This run uses the IHP SG13G2 PDK with a modified .lib file. The gates' delay, capacitance and power values were changed, so the results differ from those of the original IHP SG13G2. The other PDK files (.lef, .gds, wire RC) are unchanged.

`config.mk`:
```
export PLATFORM = ihp-sg13g2
export DESIGN_NAME = spm_serial_mult
export DESIGN_NICKNAME = d
export VERILOG_FILES = /design/src/rtl/spm_serial_mult.sv
export SDC_FILE = /design/constraint.sdc
export NUM_CORES = 1
export LEC_CHECK = 0
export BUFFER_PORTS_ARGS = -buffer_cell sg13g2_buf_1
export CORE_UTILIZATION = 50
export CTS_CLUSTER_SIZE = 4
export DETAILED_ROUTE_END_ITERATION = 16
export LIB_FILES = /design/modified/sg13g2_stdcell_typ_1p20V_25C.lib
export MAX_ROUTING_LAYER = Metal4
export PLACE_DENSITY = 0.72
export SYNTH_ARGS = -nofsm -noshare
export SYNTH_HDL_FRONTEND = slang
export SYNTH_SLANG_ARGS = --single-unit
```
`constraint.sdc`:
```
create_clock -name clk -period 1.1 [get_ports clk]
set_clock_uncertainty 0.05 [all_clocks]
set_input_delay 0.11 -clock clk [delete_from_list [all_inputs] [get_ports clk]]
set_output_delay 0.11 -clock clk [all_outputs]
set_load 0.02 [all_outputs]
```
`src/rtl/spm_serial_mult.sv`:
```
// Serial-parallel carry-save multiplier, WIDTH cells, valid/ready operand/result handshake.
// Optional serial product tap on p_bit/p_bit_valid when SPM_SERIAL_OUT_EN is defined.
module spm_serial_mult #(
    parameter int WIDTH  = 8,
    parameter bit SIGNED = 1'b0
) (
    input  logic               clk,
    input  logic               rst,
    input  logic               in_valid,
    output logic               in_ready,
    input  logic [WIDTH-1:0]   x,
    input  logic [WIDTH-1:0]   y,
    output logic               out_valid,
    input  logic               out_ready,
    output logic [2*WIDTH-1:0] product,
    output logic               busy
`ifdef SPM_SERIAL_OUT_EN
    ,
    output logic               p_bit,
    output logic               p_bit_valid
`endif
);

    localparam int CW = $clog2(2*WIDTH) + 1;
    localparam logic [CW-1:0] LAST = CW'(2*WIDTH-1);
    // Signed mode inverts the MSB partial product; the constant that restores
    // the value mod 2^(2*WIDTH) is preloaded as a carry into the MSB cell.
    localparam logic [WIDTH-1:0] C_INIT = {SIGNED, {(WIDTH-1){1'b0}}};

    typedef enum logic [1:0] {
        IDLE,
        RUN,
        DONE
    } state_t;

    state_t           state;
    logic [WIDTH-1:0] x_q;
    logic [WIDTH-1:0] y_sh;
    logic [WIDTH-1:0] s_q;
    logic [WIDTH-1:0] c_q;
    logic [WIDTH-1:0] s_d;
    logic [WIDTH-1:0] c_d;
    logic [CW-1:0]    cnt;
    logic             ybit;
    logic             y_fill;

    assign ybit   = y_sh[0];
    assign y_fill = SIGNED ? y_sh[WIDTH-1] : 1'b0;

    for (genvar i = 0; i < WIDTH; i++) begin : csa
        logic pp;
        logic sin;
        if (SIGNED && i == WIDTH-1) begin : g_pp
            assign pp = ~(x_q[i] & ybit);
        end else begin : g_pp
            assign pp = x_q[i] & ybit;
        end
        if (i == WIDTH-1) begin : g_sin
            assign sin = 1'b0;
        end else begin : g_sin
            assign sin = s_q[i+1];
        end
        assign s_d[i] = pp ^ sin ^ c_q[i];
        assign c_d[i] = (pp & sin) | (pp & c_q[i]) | (sin & c_q[i]);
    end

    always_ff @(posedge clk) begin
        if (!rst) begin
            state     <= IDLE;
            in_ready  <= 1'b1;
            out_valid <= 1'b0;
            busy      <= 1'b0;
            product   <= '0;
            x_q       <= '0;
            y_sh      <= '0;
            s_q       <= '0;
            c_q       <= '0;
            cnt       <= '0;
        end else begin
            unique case (state)
                IDLE: begin
                    if (in_valid) begin
                        x_q      <= x;
                        y_sh     <= y;
                        s_q      <= '0;
                        c_q      <= C_INIT;
                        cnt      <= '0;
                        in_ready <= 1'b0;
                        busy     <= 1'b1;
                        state    <= RUN;
                    end
                end
                RUN: begin
                    s_q     <= s_d;
                    c_q     <= c_d;
                    y_sh    <= {y_fill, y_sh[WIDTH-1:1]};
                    product <= {s_d[0], product[2*WIDTH-1:1]};
                    cnt     <= cnt + 1'b1;
                    if (cnt == LAST) begin
                        busy      <= 1'b0;
                        out_valid <= 1'b1;
                        state     <= DONE;
                    end
                end
                DONE: begin
                    if (out_ready) begin
                        out_valid <= 1'b0;
                        in_ready  <= 1'b1;
                        state     <= IDLE;
                    end
                end
                default: begin
                    state     <= IDLE;
                    in_ready  <= 1'b1;
                    out_valid <= 1'b0;
                    busy      <= 1'b0;
                end
            endcase
        end
    end

`ifdef SPM_SERIAL_OUT_EN
    assign p_bit       = (state == RUN) & s_d[0];
    assign p_bit_valid = (state == RUN);
`endif

endmodule

```
`ihp-sg13g2_excerpts/config.mk`:
```
# Some lines of ihp-sg13g2/config.mk
# The design's config.mk overrides what is set with ?=.
export DONT_USE_CELLS += \
sg13g2_lgcp_1 \
sg13g2_sighold \
sg13g2_slgcp_1 \
sg13g2_dfrbp_2
export CORE_MARGIN ?= 17.5
export PLACE_DENSITY ?= 0.65
export MIN_ROUTING_LAYER    ?= Metal2
export MAX_ROUTING_LAYER    ?= Metal5
```
`ihp-sg13g2_excerpts/tech.lef`:
```
# Some lines of ihp-sg13g2/lef/sg13g2_tech.lef
LAYER Metal2
  TYPE ROUTING ;
  DIRECTION VERTICAL ;
  PITCH 0.48 ;
  WIDTH 0.20 ;
END Metal2
LAYER Metal3
  TYPE ROUTING ;
  DIRECTION HORIZONTAL ;
  PITCH 0.42 ;
  WIDTH 0.20 ;
END Metal3
LAYER Metal4
  TYPE ROUTING ;
  DIRECTION VERTICAL ;
  PITCH 0.48 ;
  WIDTH 0.20 ;
END Metal4
LAYER Metal5
  TYPE ROUTING ;
  DIRECTION HORIZONTAL ;
  PITCH 0.42 ;
  WIDTH 0.20 ;
END Metal5
# Some lines of ihp-sg13g2/lef/sg13g2_stdcell.lef
SITE CoreSite
  CLASS CORE ;
  SIZE 0.48 BY 3.78 ;
END CoreSite
```
`ihp-sg13g2_excerpts/setRC.tcl`:
```
# Some lines of ihp-sg13g2/setRC.tcl
# Resistance in kohm and capacitance in pF, per um of wire. Final timing uses extracted values instead.
set_layer_rc -layer Metal2 -resistance 2.53519E-03 -capacitance 1.69121E-04
set_layer_rc -layer Metal3 -resistance 1.54329E-03 -capacitance 1.82832E-04
set_layer_rc -layer Metal4 -resistance 6.31424E-04 -capacitance 1.66454E-04
set_layer_rc -layer Metal5 -resistance 6.84051E-04 -capacitance 8.57431E-05
set_wire_rc -signal -resistance 2.07259E-03 -capacitance 1.73072E-04
set_wire_rc -clock -resistance 2.48603E-03 -capacitance 1.44812E-04
```
`ihp-sg13g2_excerpts/modified/cells.lib`:
```
/* modified .lib (not the original values) */
/* Excerpt of the modified library that the flow read. It holds, for a selection of cell families,
   the type with the most total area after synthesis (run 1). Some cells of the worst setup path
   after layout (run 1) are included. Some of that path's arcs have their delay table, with only the
   index points near the path's slews and loads. Where several tables fit an arc's edges, the
   slowest sets its delay; tables that set no delay on this path are left out. The other tables are
   samples, cut to their first index points. Everything else is left out. */
/* /design/modified/sg13g2_stdcell_typ_1p20V_25C.lib (modified) */
library (sg13g2_stdcell_typ_1p20V_25C) {
  delay_model : table_lookup;
  capacitive_load_unit (1,pf);
  leakage_power_unit : "1pW";
  time_unit : "1ns";
  voltage_unit : "1V";
  nom_voltage : 1.2;
  power_lut_template (POWER_7x7ds1) {
    variable_1 : input_transition_time;
    variable_2 : total_output_net_capacitance;
  }
  lu_table_template (TIMING_DELAY_7x7ds1) {
    variable_1 : input_net_transition;
    variable_2 : total_output_net_capacitance;
  }
  power_lut_template (passive_POWER_7x1ds1) {
    variable_1 : input_transition_time;
  }
  cell (sg13g2_a21oi_1) {
    area : 9.072;
    cell_leakage_power : 109.898;
    pin (Y) {
      direction : "output";
      function : "!((A1*A2)+B1)";
      max_capacitance : 0.3;
      timing () {
        related_pin : "A2";
        timing_sense : negative_unate;
        timing_type : combinational;
        cell_fall (TIMING_DELAY_7x7ds1) {
          index_1 ("0.0186, 0.0966");
          index_2 ("0.001, 0.0234");
          values ( \
            "0.0446009, 0.141008", \
            "0.0739757, 0.179095" \
          );
        }
      }
      internal_power () {
        related_pin : "B1";
        rise_power (POWER_7x7ds1) {
          index_1 ("0.0186, 0.0966, 0.174");
          index_2 ("0.001, 0.0234, 0.039");
          values ( \
            "0.00295441, 0.00354387, 0.00348949", \
            "0.0028761, 0.00321601, 0.00327929", \
            "0.00307897, 0.00311517, 0.00319356" \
          );
        }
      }
    }
    pin (A1) {
      direction : "input";
      capacitance : 0.00319476;
    }
    pin (A2) {
      direction : "input";
      capacitance : 0.00323246;
    }
    pin (B1) {
      direction : "input";
      capacitance : 0.00305099;
    }
  }
  cell (sg13g2_and2_1) {
    area : 9.072;
    cell_leakage_power : 141.738;
    pin (X) {
      direction : "output";
      function : "(A*B)";
      max_capacitance : 0.3;
      timing () {
        related_pin : "A";
        timing_sense : positive_unate;
        timing_type : combinational;
        cell_rise (TIMING_DELAY_7x7ds1) {
          index_1 ("0.0186, 0.0966");
          index_2 ("0.001, 0.0234, 0.039");
          values ( \
            "0.0470712, 0.0959082, 0.126937", \
            "0.0699259, 0.119454, 0.150429" \
          );
        }
      }
    }
    pin (A) {
      direction : "input";
      capacitance : 0.00294937;
    }
    pin (B) {
      direction : "input";
      capacitance : 0.0029419;
    }
  }
  cell (sg13g2_buf_1) {
    area : 7.2576;
    cell_leakage_power : 111.42;
    pin (X) {
      direction : "output";
      function : "A";
      max_capacitance : 0.3;
      timing () {
        related_pin : "A";
        timing_sense : positive_unate;
        timing_type : combinational;
        cell_rise (TIMING_DELAY_7x7ds1) {
          index_1 ("0.0186, 0.0966");
          index_2 ("0.039, 0.0648");
          values ( \
            "0.133468, 0.193888", \
            "0.162015, 0.22234" \
          );
        }
      }
    }
    pin (A) {
      direction : "input";
      capacitance : 0.0026029;
    }
  }
  cell (sg13g2_dfrbpq_1) {
    area : 48.9888;
    cell_leakage_power : 571.778;
    pin (Q) {
      direction : "output";
      function : "IQ";
      max_capacitance : 0.3;
      timing () {
        related_pin : "CLK";
        timing_sense : non_unate;
        timing_type : rising_edge;
        cell_rise (TIMING_DELAY_7x7ds1) {
          index_1 ("0.0186, 0.0966, 0.174");
          index_2 ("0.0234, 0.039, 0.0648");
          values ( \
            "0.13958, 0.166869, 0.212147", \
            "0.163612, 0.190974, 0.236027", \
            "0.179707, 0.207063, 0.252108" \
          );
        }
      }
    }
    pin (CLK) {
      direction : "input";
      capacitance : 0.00299125;
      internal_power () {
        rise_power (passive_POWER_7x1ds1) {
          index_1 ("0.0186, 0.0966");
          values ( \
            "0.0146922, 0.0141785" \
          );
        }
      }
    }
    pin (D) {
      direction : "input";
      capacitance : 0.00153319;
    }
    pin (RESET_B) {
      direction : "input";
      capacitance : 0.00549359;
    }
    ff (IQ,IQN) {
      clear : "RESET_B'";
      clocked_on : "CLK";
      next_state : "D";
    }
  }
  cell (sg13g2_inv_1) {
    area : 5.4432;
    cell_leakage_power : 59.853;
    pin (Y) {
      direction : "output";
      function : "!(A)";
      max_capacitance : 0.3;
      timing () {
        related_pin : "A";
        timing_sense : negative_unate;
        timing_type : combinational;
        cell_rise (TIMING_DELAY_7x7ds1) {
          index_1 ("0.0186, 0.0966, 0.174");
          index_2 ("0.001, 0.0234, 0.039");
          values ( \
            "0.0160405, 0.0662196, 0.0999469", \
            "0.0310701, 0.0993556, 0.134427", \
            "0.0385783, 0.125603, 0.164765" \
          );
        }
      }
    }
    pin (A) {
      direction : "input";
      capacitance : 0.00298215;
    }
  }
  cell (sg13g2_mux2_1) {
    area : 18.144;
    cell_leakage_power : 263.583;
    pin (X) {
      direction : "output";
      function : "(!S*A0)+(S*A1)";
      max_capacitance : 0.3;
      timing () {
        related_pin : "S";
        timing_sense : negative_unate;
        timing_type : combinational;
        when : "(A0 * !A1)";
        cell_fall (TIMING_DELAY_7x7ds1) {
          index_1 ("0.174, 0.3294, 0.6408");
          index_2 ("0.001, 0.0234");
          values ( \
            "0.195199, 0.261745", \
            "0.22602, 0.292661", \
            "0.271101, 0.337766" \
          );
        }
      }
    }
    pin (A0) {
      direction : "input";
      capacitance : 0.00378155;
    }
    pin (A1) {
      direction : "input";
      capacitance : 0.00392307;
    }
    pin (S) {
      direction : "input";
      capacitance : 0.00686842;
    }
  }
  cell (sg13g2_nand2_1) {
    area : 7.2576;
    cell_leakage_power : 95.0574;
    pin (Y) {
      direction : "output";
      function : "!(A*B)";
      max_capacitance : 0.3;
      internal_power () {
        related_pin : "B";
        rise_power (POWER_7x7ds1) {
          index_1 ("0.0186, 0.0966");
          index_2 ("0.001, 0.0234, 0.039");
          values ( \
            "0.00172634, 0.00185691, 0.00183506", \
            "0.00159133, 0.00173643, 0.00174103" \
          );
        }
      }
    }
    pin (A) {
      direction : "input";
      capacitance : 0.00279935;
    }
    pin (B) {
      direction : "input";
      capacitance : 0.00288878;
    }
  }
  cell (sg13g2_nand2b_1) {
    area : 9.072;
    pin (Y) {
      direction : "output";
      function : "!(!A_N*B)";
      max_capacitance : 0.3;
      timing () {
        related_pin : "A_N";
        timing_sense : positive_unate;
        timing_type : combinational;
        cell_rise (TIMING_DELAY_7x7ds1) {
          index_1 ("0.0966, 0.174");
          index_2 ("0.001, 0.0234, 0.039");
          values ( \
            "0.0538279, 0.0954356, 0.122972", \
            "0.0670793, 0.109067, 0.13656" \
          );
        }
      }
    }
    pin (A_N) {
      direction : "input";
      capacitance : 0.00217491;
    }
    pin (B) {
      direction : "input";
      capacitance : 0.00293461;
    }
  }
  cell (sg13g2_nor2_1) {
    area : 7.2576;
    cell_leakage_power : 130.19;
    pin (Y) {
      direction : "output";
      function : "!(A+B)";
      max_capacitance : 0.3;
      timing () {
        related_pin : "A";
        timing_sense : negative_unate;
        timing_type : combinational;
        cell_rise (TIMING_DELAY_7x7ds1) {
          index_1 ("0.0186, 0.0966, 0.174");
          index_2 ("0.001, 0.0234");
          values ( \
            "0.049079, 0.202313", \
            "0.0767644, 0.238727", \
            "0.0918076, 0.270499" \
          );
        }
      }
    }
    pin (A) {
      direction : "input";
      capacitance : 0.0040137;
    }
    pin (B) {
      direction : "input";
      capacitance : 0.00385316;
    }
  }
  cell (sg13g2_o21ai_1) {
    area : 9.072;
    cell_leakage_power : 169.698;
    pin (Y) {
      direction : "output";
      function : "!((A1+A2)*B1)";
      max_capacitance : 0.3;
      timing () {
        related_pin : "A1";
        timing_sense : negative_unate;
        timing_type : combinational;
        cell_rise (TIMING_DELAY_7x7ds1) {
          index_1 ("0.0186, 0.0966");
          index_2 ("0.001, 0.0234, 0.039");
          values ( \
            "0.0655047, 0.219154, 0.324364", \
            "0.0934413, 0.250911, 0.356399" \
          );
        }
      }
    }
    pin (A1) {
      direction : "input";
      capacitance : 0.00394471;
    }
    pin (A2) {
      direction : "input";
      capacitance : 0.0039085;
    }
    pin (B1) {
      direction : "input";
      capacitance : 0.00375527;
    }
  }
  cell (sg13g2_or2_1) {
    area : 9.072;
    cell_leakage_power : 196.47;
    pin (X) {
      direction : "output";
      function : "(A+B)";
      max_capacitance : 0.3;
      timing () {
        related_pin : "A";
        timing_sense : positive_unate;
        timing_type : combinational;
        cell_rise (TIMING_DELAY_7x7ds1) {
          index_1 ("0.0186, 0.0966, 0.174");
          index_2 ("0.001, 0.0234");
          values ( \
            "0.0529847, 0.115001", \
            "0.0879186, 0.150426", \
            "0.110447, 0.173772" \
          );
        }
      }
    }
    pin (A) {
      direction : "input";
      capacitance : 0.00254281;
    }
    pin (B) {
      direction : "input";
      capacitance : 0.00236603;
    }
  }
  cell (sg13g2_tiehi) {
    area : 7.2576;
    cell_leakage_power : 101.035;
    pin (L_HI) {
      direction : "output";
      function : "1";
    }
  }
  cell (sg13g2_xnor2_1) {
    area : 14.5152;
    cell_leakage_power : 247.354;
    pin (Y) {
      direction : "output";
      function : "!(A^B)";
      max_capacitance : 0.3;
      timing () {
        related_pin : "A";
        timing_sense : non_unate;
        timing_type : combinational;
        cell_rise (TIMING_DELAY_7x7ds1) {
          index_1 ("0.0186, 0.0966, 0.174");
          index_2 ("0.001, 0.0234");
          values ( \
            "0.0440608, 0.150996", \
            "0.0663696, 0.177052", \
            "0.0802282, 0.199557" \
          );
        }
      }
    }
    pin (A) {
      direction : "input";
      capacitance : 0.00832025;
    }
    pin (B) {
      direction : "input";
      capacitance : 0.0075307;
    }
  }
}
```
# results with the modified .lib
=== Cells and area after synthesis (run 1), for the excerpt's cell types ===
{| class="wikitable"
|+ Cells by type
! cell !! number !! area (um2)
|-
| dfrbpq_1 || 57 || 2792.4
|-
| nand2_1 || 60 || 435.5
|-
| a21oi_1 || 42 || 381.0
|-
| nor2_1 || 27 || 196.0
|-
| o21ai_1 || 20 || 181.4
|-
| mux2_1 || 9 || 163.3
|-
| xnor2_1 || 11 || 159.7
|-
| nand2b_1 || 10 || 90.7
|-
| buf_1 || 11 || 79.8
|-
| and2_1 || 6 || 54.4
|-
| inv_1 || 3 || 16.3
|-
| or2_1 || 1 || 9.1
|-
| tiehi || 1 || 7.3
|-
| types not in the excerpt (14) || 42 || 511.3
|-
| total || 300 || 5078.2
|}

=== Worst setup path after layout (run 1), arc by arc ===
Loads are pin plus wire capacitance. Wire resistance can move a delay away from a plain table lookup.

* Path kind: flip-flop to flip-flop
* Launch clock arrival: 0.2866 ns

{| class="wikitable"
|+ Arc by arc
! cell !! timing arc !! edges !! input wire delay (ns) !! input transition (ns) !! load (pF) !! arc delay (ns) !! output arrival (ns)
|-
| dfrbpq_1 || CLK->Q || rise->rise || 0.0000 || 0.0248 || 0.0410 || 0.1719 || 0.4585
|-
| nand2b_1 || A_N->Y || rise->rise || 0.0008 || 0.1080 || 0.0301 || 0.1090 || 0.5683
|-
| buf_1 || A->X || rise->rise || 0.0005 || 0.0855 || 0.0587 || 0.2036 || 0.7725
|-
| mux2_1 || S->X || rise->fall || 0.0008 || 0.2043 || 0.0079 || 0.2217 || 0.9950
|-
| nand2b_1 || B->Y || fall->rise || 0.0001 || 0.0478 || 0.0075 || 0.0356 || 1.0307
|-
| a21oi_1 || A2->Y || rise->fall || 0.0001 || 0.0304 || 0.0027 || 0.0563 || 1.0870
|}

* Arrival time: 1.0871 ns
* Required time: 1.2583 ns
* Slack: 0.1713 ns

# results with the modified .lib
==> flow_summary.json, run 1 <==
{
  "synthFlopType": "dfrbpq_1",
  "outcome": "finished, violations left",
  "violations": "fanout limit",
  "setup_tns_ns": 0,
  "cts_sinks": 57,
  "drc": 0,
  "holdCritStartpoint": "y[6]",
  "nets": 453,
  "vias": 2299,
  "clkPwrFrac_pct": 38.5,
  "switching_share_pct": 12.77,
  "cts_tree": "built",
  "critPathMaxFanout": 8,
  "placed_cells": 404,
  "wl_per_cell_microns": 20.11,
  "netlist.top_cell.by_area": "dfrbpq_1",
  "gr-usage-metal3_pct": 10.75,
  "grt-ovfl-total": 0,
  "whs_path_depth": 4,
  "rows": 26,
  "diodes": 0,
  "irDropWorstVdd_v": 0.008978,
  "p_int_mw": 5.910,
  "cts_buffers": 17,
  "place_congestion": 0.6130,
  "grt_pass1_wl_microns": 14750,
  "die-height_microns": 135.8,
  "viasPerCell": 5.249,
  "synthTopCellsByCount": "nand2_1 (60), dfrbpq_1 (57), a21oi_1 (42)",
  "yosysUniqueCellTypes": 27,
  "clockRootBuffer": "buf_4",
  "use_metal2_pct": 18.97,
  "p_leak_nw": 380.2,
  "period_needed_ns": 0.9287,
  "cts_htree_levels": 4,
  "worst_pin_slew_ns": 0.2043,
  "seqPwrFrac_pct": 56.7,
  "insertion_delay_ns": 0.29,
  "seq_area_frac_synth_pct": 54.99,
  "total_power_mw": 6.776,
  "taps": 0,
  "rrSetupSlack_ns": 0.17,
  "drive_gt1_share_pct": 7.078,
  "dr.pass1.iters": 4,
  "final_cell_count_no_fill": 438,
  "grt_max_degree": 17,
  "holdPathEnd": "y_sh[6]",
  "ys_ff_latch": 57,
  "synth_top_area_share_pct": 54.99,
  "ios": 39,
  "start_kind": "flop",
  "drv_fanout": 1,
  "relSlewSlack_pct": 91.85,
  "reg2reg_depth": 5,
  "syn-cell-area_sq_um": 5079,
  "cts.clk_slew.worst_paths_ns": 0.03,
  "dieWidth_microns": 135.8,
  "fin_crit_sh_pct": 84.43,
  "yosysMostFrequentCell": "nand2_1",
  "arrival_ns": 1.09,
  "min_path_type": "in2reg",
  "reg2reg_from": "state[1]",
  "maxCapViolations": 0,
  "fmax_mhz": 1077,
  "setup_viol": 0,
  "finalHoldViolCount": 0,
  "syn_inst": 300,
  "post-place-ws_ns": 0.1683,
  "core_sq_um": 9859,
  "worst_setup_path_end_kind": "flop",
  "ant_nets": 0,
  "worst_slack_ns": 0.1713,
  "dieArea_sq_um": 18440,
  "hpwl_microns": 6529,
  "cts.path.max_buffers": 2,
  "antenna_found_initial": 0,
  "ys_warn_count": 1,
  "grt_pass1_vias": 2474,
  "switchingPower_mw": 0.8656,
  "ctsResizeCount": 0,
  "dr.first_iter.drc_count": 176,
  "wirelength_microns": 8809,
  "maxSlewViolCount": 0,
  "portBuffers": 38,
  "use_metal4_pct": 0.2557,
  "p_per_area_nw_per_um2": 1058,
  "utilization_pct": 64.98,
  "start_util_pct": 51.51,
  "grtUsageTotal_pct": 10.06,
  "p_comb_share_pct": 4.8,
  "avgSynthCellArea_sq_um": 16.93,
  "yosys-top-cells-area": "dfrbpq_1 (55%), nand2_1 (8.6%), a21oi_1 (7.5%), nor2_1 (3.9%), o21ai_1 (3.6%)",
  "crit_type": "reg2reg",
  "area_growth_pct": 26.15,
  "busiest_layer": "Metal2",
  "r2r-end": "y_sh[3]",
  "cp.required_ns": 1.26,
  "rsz0062_at_grt": "no"
}
==> worst max-delay path by stage <==
| stage | from | end | slack [ns] | cells past startpoint |
|---|---|---|---|---|
| after detailed placement | state[1] | y_sh[3] | 0.17 | 5 |
| final | state[1] | y_sh[3] | 0.17 | 5 |
| after global routing | state[1] | y_sh[3] | 0.09 | 5 |
| after CTS | state[1] | y_sh[3] | 0.17 | 5 |
| after global placement | state[1] | y_sh[6] | 0.22 | 5 |
| after floorplan | state[0] | cnt[4] | 0.27 | 6 |
==> placed cells by master (no fill, tap or decap) <==
cell type / count
nand2_1: 60
buf_1: 62
nor2b_2: 1
buf_4: 1
xor2_1: 4
mux2_1: 9
nor4_2: 1
buf_8: 16
nand2_2: 1
nor2_1: 27
dlygate4sd3_1: 10
dfrbpq_1: 57
tiehi: 57
nor2b_1: 6
inv_1: 3
nand3b_1: 1
a22oi_1: 9
and2_1: 6
a21o_1: 7
or2_1: 1
nor3_1: 3
a21oi_1: 42
buf_2: 11
nand3_1: 1
xnor2_1: 11
nand2b_1: 10
o21ai_1: 20
a221oi_1: 1
==> state kept, by name, summed over array words and instances (netlist names) <==
register   cells
out_valid      1
state          2
c_q            8
s_q            7
busy           1
in_ready       1
y_sh           8
cnt            5
x_q            8
product       16
==> layer usage <==
| metal | vias to the layer above | wire length [microns] |
|---|---|---|
| Metal1 | 1266 | - |
| Metal2 | 982 | 4868 |
| Metal3 | 51 | 3603 |
| Metal4 | 0 | 337 |
| Metal5 | - | 0 |
==> what timing repair did <==
item,CTS,global route
hold buffers,10,0
endpoints found under the hold margin,10,0
setup buffers,0,0
==> cells by family after synthesis <==
logic type / share of synthesized area [%]
AND/OR/NAND/NOR: 18.40
AO/OA/AOI/OAI: 15.04
flip-flops: 54.99
buffers and inverters: 3.930
XOR/XNOR: 4.288
multiplexers: 3.216
other: 0.1429
==> through the flow <==
step           cell area, sq um  hold slack (ns)
6_report                   6407          0.02454
3_5_place_dp               5788           0.1456
3_3_place_gp               5788           0.1407
2_1_floorplan              5485           0.1112
4_1_cts                    6407          0.01482
5_1_grt                    6407          0.01726
==> power by group through the flow <==
stage	clock network (mW)	registers [mW]	logic (mW)
6_report	2.61	3.84	0.327
5_1_grt	2.75	3.84	0.363
4_1_cts	2.64	3.84	0.323
3_5_place_dp	0	3.87	0.289
3_3_place_gp	0	3.87	0.283
2_1_floorplan	0	3.87	0.220
==> cell type report <==
| cell class | instances | area (sq um) |
|---|---|---|
| multi-input combinational | 221 | 2079 |
| tie | 57 | 413.7 |
| sequential | 57 | 2792 |
| clock buffer | 24 | 455.4 |
| fill | 512 | 3453 |
| timing repair buffer | 76 | 649.6 |
| inverter | 3 | 16.33 |
==> worst max-delay path, cell delays in order (launching register included) <==
cell and delay [ns]:
dfrbpq_1 0.17, nand2b_1 0.11, buf_1 0.20, mux2_1 0.22, nand2b_1 0.04, a21oi_1 0.06
No activity file was read; power rests on OpenSTA's default activity.
==> run 2, diff against run 1 <==
==> constraint.sdc (replaced) <==
create_clock -name clk -period 0.95 [get_ports clk]
set_clock_uncertainty 0.05 [all_clocks]
set_input_delay 0.095 -clock clk [delete_from_list [all_inputs] [get_ports clk]]
set_output_delay 0.095 -clock clk [all_outputs]
set_load 0.02 [all_outputs]
# results with the modified .lib
==> run 2 against run 1 <==
Compared with the run above:
- the flow still finishes with violations (fanout limit)
- critical path depth unchanged
- clock power increased by 15%
- via count is 1.6% lower
- non-clock buffer count increased by 5
==> flow_summary.json, run 2 (synthesized netlist as in run 1, its figures left out) <==
{
  "post-cts-setup-buffers": 0,
  "fmax_mhz": 1163,
  "wl_per_cell_microns": 19.22,
  "finalHoldViolCount": 0,
  "cp.required_ns": 1.12,
  "violations": "fanout limit",
  "min_path_type": "in2reg",
  "ios": 39,
  "layout_common_cells": "nand2_1 (60), buf_1 (60), dfrbpq_1 (57), tiehi (57), a21oi_1 (42)",
  "slowest_stage": "nor2b_2",
  "drc": 0,
  "drive_gt1_share_pct": 8.126,
  "core_sq_um": 9859,
  "place_congestion": 0.6126,
  "setup_tns_ns": 0,
  "maxCapViolations": 0,
  "critPathMaxFanout": 7,
  "dr.pass1.iters": 4,
  "outcome": "finished, violations left",
  "cts_tree": "built",
  "irDropWorstVdd_v": 0.02134,
  "regMostFlops": "product",
  "grt_max_degree": 17,
  "vias": 2262,
  "insertion_delay_ns": 0.29,
  "cts_buffers": 17,
  "crit_type": "reg2reg",
  "area_growth_pct": 28.15,
  "period_needed_ns": 0.8601,
  "final_area_sq_um": 6508,
  "cts.clk_slew.worst_paths_ns": 0.03,
  "total_power_mw": 7.861,
  "setup_viol": 0,
  "taps": 0,
  "nets": 458,
  "grtUsageTotal_pct": 9.774,
  "arrival_ns": 1.03,
  "switching_share_pct": 12.56,
  "fillCellCount": 504,
  "cts_sinks": 57,
  "drv_fanout": 1,
  "worst_pin_slew_ns": 0.1798,
  "die-height_microns": 135.8,
  "p_int_mw": 6.874,
  "largest_reg_flops": 16,
  "path_cells": "nor2b_2 > buf_2 > nand2_2 > nor2b_1 > a21o_1",
  "seqPwrFrac_pct": 56.6,
  "p_per_area_nw_per_um2": 1208,
  "grt-ovfl-total": 0,
  "p_leak_nw": 373.3,
  "switchingPower_mw": 0.9870,
  "clkPwrFrac_pct": 38.2,
  "dr.first_iter.drc_count": 104,
  "worst_slack_ns": 0.08992,
  "cts_htree_levels": 4,
  "clockRootBuffer": "buf_4",
  "final_cell_count_no_fill": 443,
  "start_kind": "flop",
  "portBuffers": 38,
  "fin_crit_sh_pct": 90.53,
  "worst_setup_path_end_kind": "flop",
  "relSlewSlack_pct": 92.83,
  "antenna_found_initial": 0,
  "multi_input_area_sq_um": 2085,
  "start_util_pct": 51.51,
  "diodes": 0,
  "grt_pass1_vias": 2412,
  "post-place-ws_ns": 0.1051,
  "wirelength_microns": 8514,
  "ant_nets": 0,
  "seqCellArea_sq_um": 2792,
  "grt_pass1_wl_microns": 14100,
  "viasPerCell": 5.106,
  "hold_ws_ns": 0.01874,
  "post_dp_cell_area_sq_um": 5833,
  "cts.path.max_buffers": 2,
  "p_comb_share_pct": 5.2,
  "rows": 26,
  "dieArea_sq_um": 18440,
  "cpPeakStageDelay_ns": 0.18,
  "placed_cells": 406,
  "hpwl_microns": 6334,
  "rsz0062_at_grt": "no",
  "utilization_pct": 66.01,
  "maxSlewViolCount": 0,
  "dieWidth_microns": 135.8
}
-- run 2: cell count changes in the layout (fill, tap and decap cells not counted), sizes merged --
cell,delta
dlygate4sd3,+3
buf,+2
-- run 2: what timing repair did --
item / in CTS / in global routing
hold buffers: 13 / 0
endpoints found under the setup margin: 0 / 8
gates resized for setup: 0 / 2
hold endpoints to repair: 13 / 0
-- run 2: critical path, delay by kind of cell, from the launching register on --
| kind | cells | cell delay (ns) |
|---|---|---|
| AOI/OAI and AO/OA | 1 | 0.09 |
| buffers and inverters | 1 | 0.12 |
| DFF | 1 | 0.15 |
| and+or+nand+nor | 3 | 0.38 |
-- run 2: layout make-up --
class / instances / share of cell area, %
Sequential cell: 57 / 42.90
Multi-Input combinational cell: 221 / 32.03
Timing Repair Buffer: 81 / 11.46
Clock buffer: 24 / 6.997
Tie cell: 57 / 6.356
Inverter: 3 / 0.2509
-- run 2: power by group through the flow --
| stage | Combinational [mW] | Clock [mW] | Sequential [mW] |
|---|---|---|---|
| final | 0.408 | 3.00 | 4.45 |
| after global placement | 0.348 | 0 | 4.48 |
| after floorplan | 0.255 | 0 | 4.48 |
| after global routing | 0.451 | 3.18 | 4.45 |
| after detailed placement | 0.352 | 0 | 4.49 |
| after CTS | 0.404 | 3.04 | 4.45 |
-- run 2: path summary, 6_finish.rpt --
path / slack (ns) / end / cells after the start / start
max: 0.09 / c_q[5] / 5 / state[0]
max reg2reg: 0.09 / c_q[5] / 5 / state[0]
min: 0.02 / y_sh[0] / 4 / y[0]
min reg2reg: 0.15 / y_sh[3] / 2 / y_sh[3]
-- run 2: routing by layer --
| metal | global-route usage [%] | routed length (microns) | vias to the layer above |
|---|---|---|---|
| Metal5 | - | 0 | - |
| Metal2 | 18.18 | 4783 | 965 |
| Metal4 | 0 | 121 | 0 |
| Metal3 | 10.82 | 3609 | 22 |
| Metal1 | - | - | 1275 |
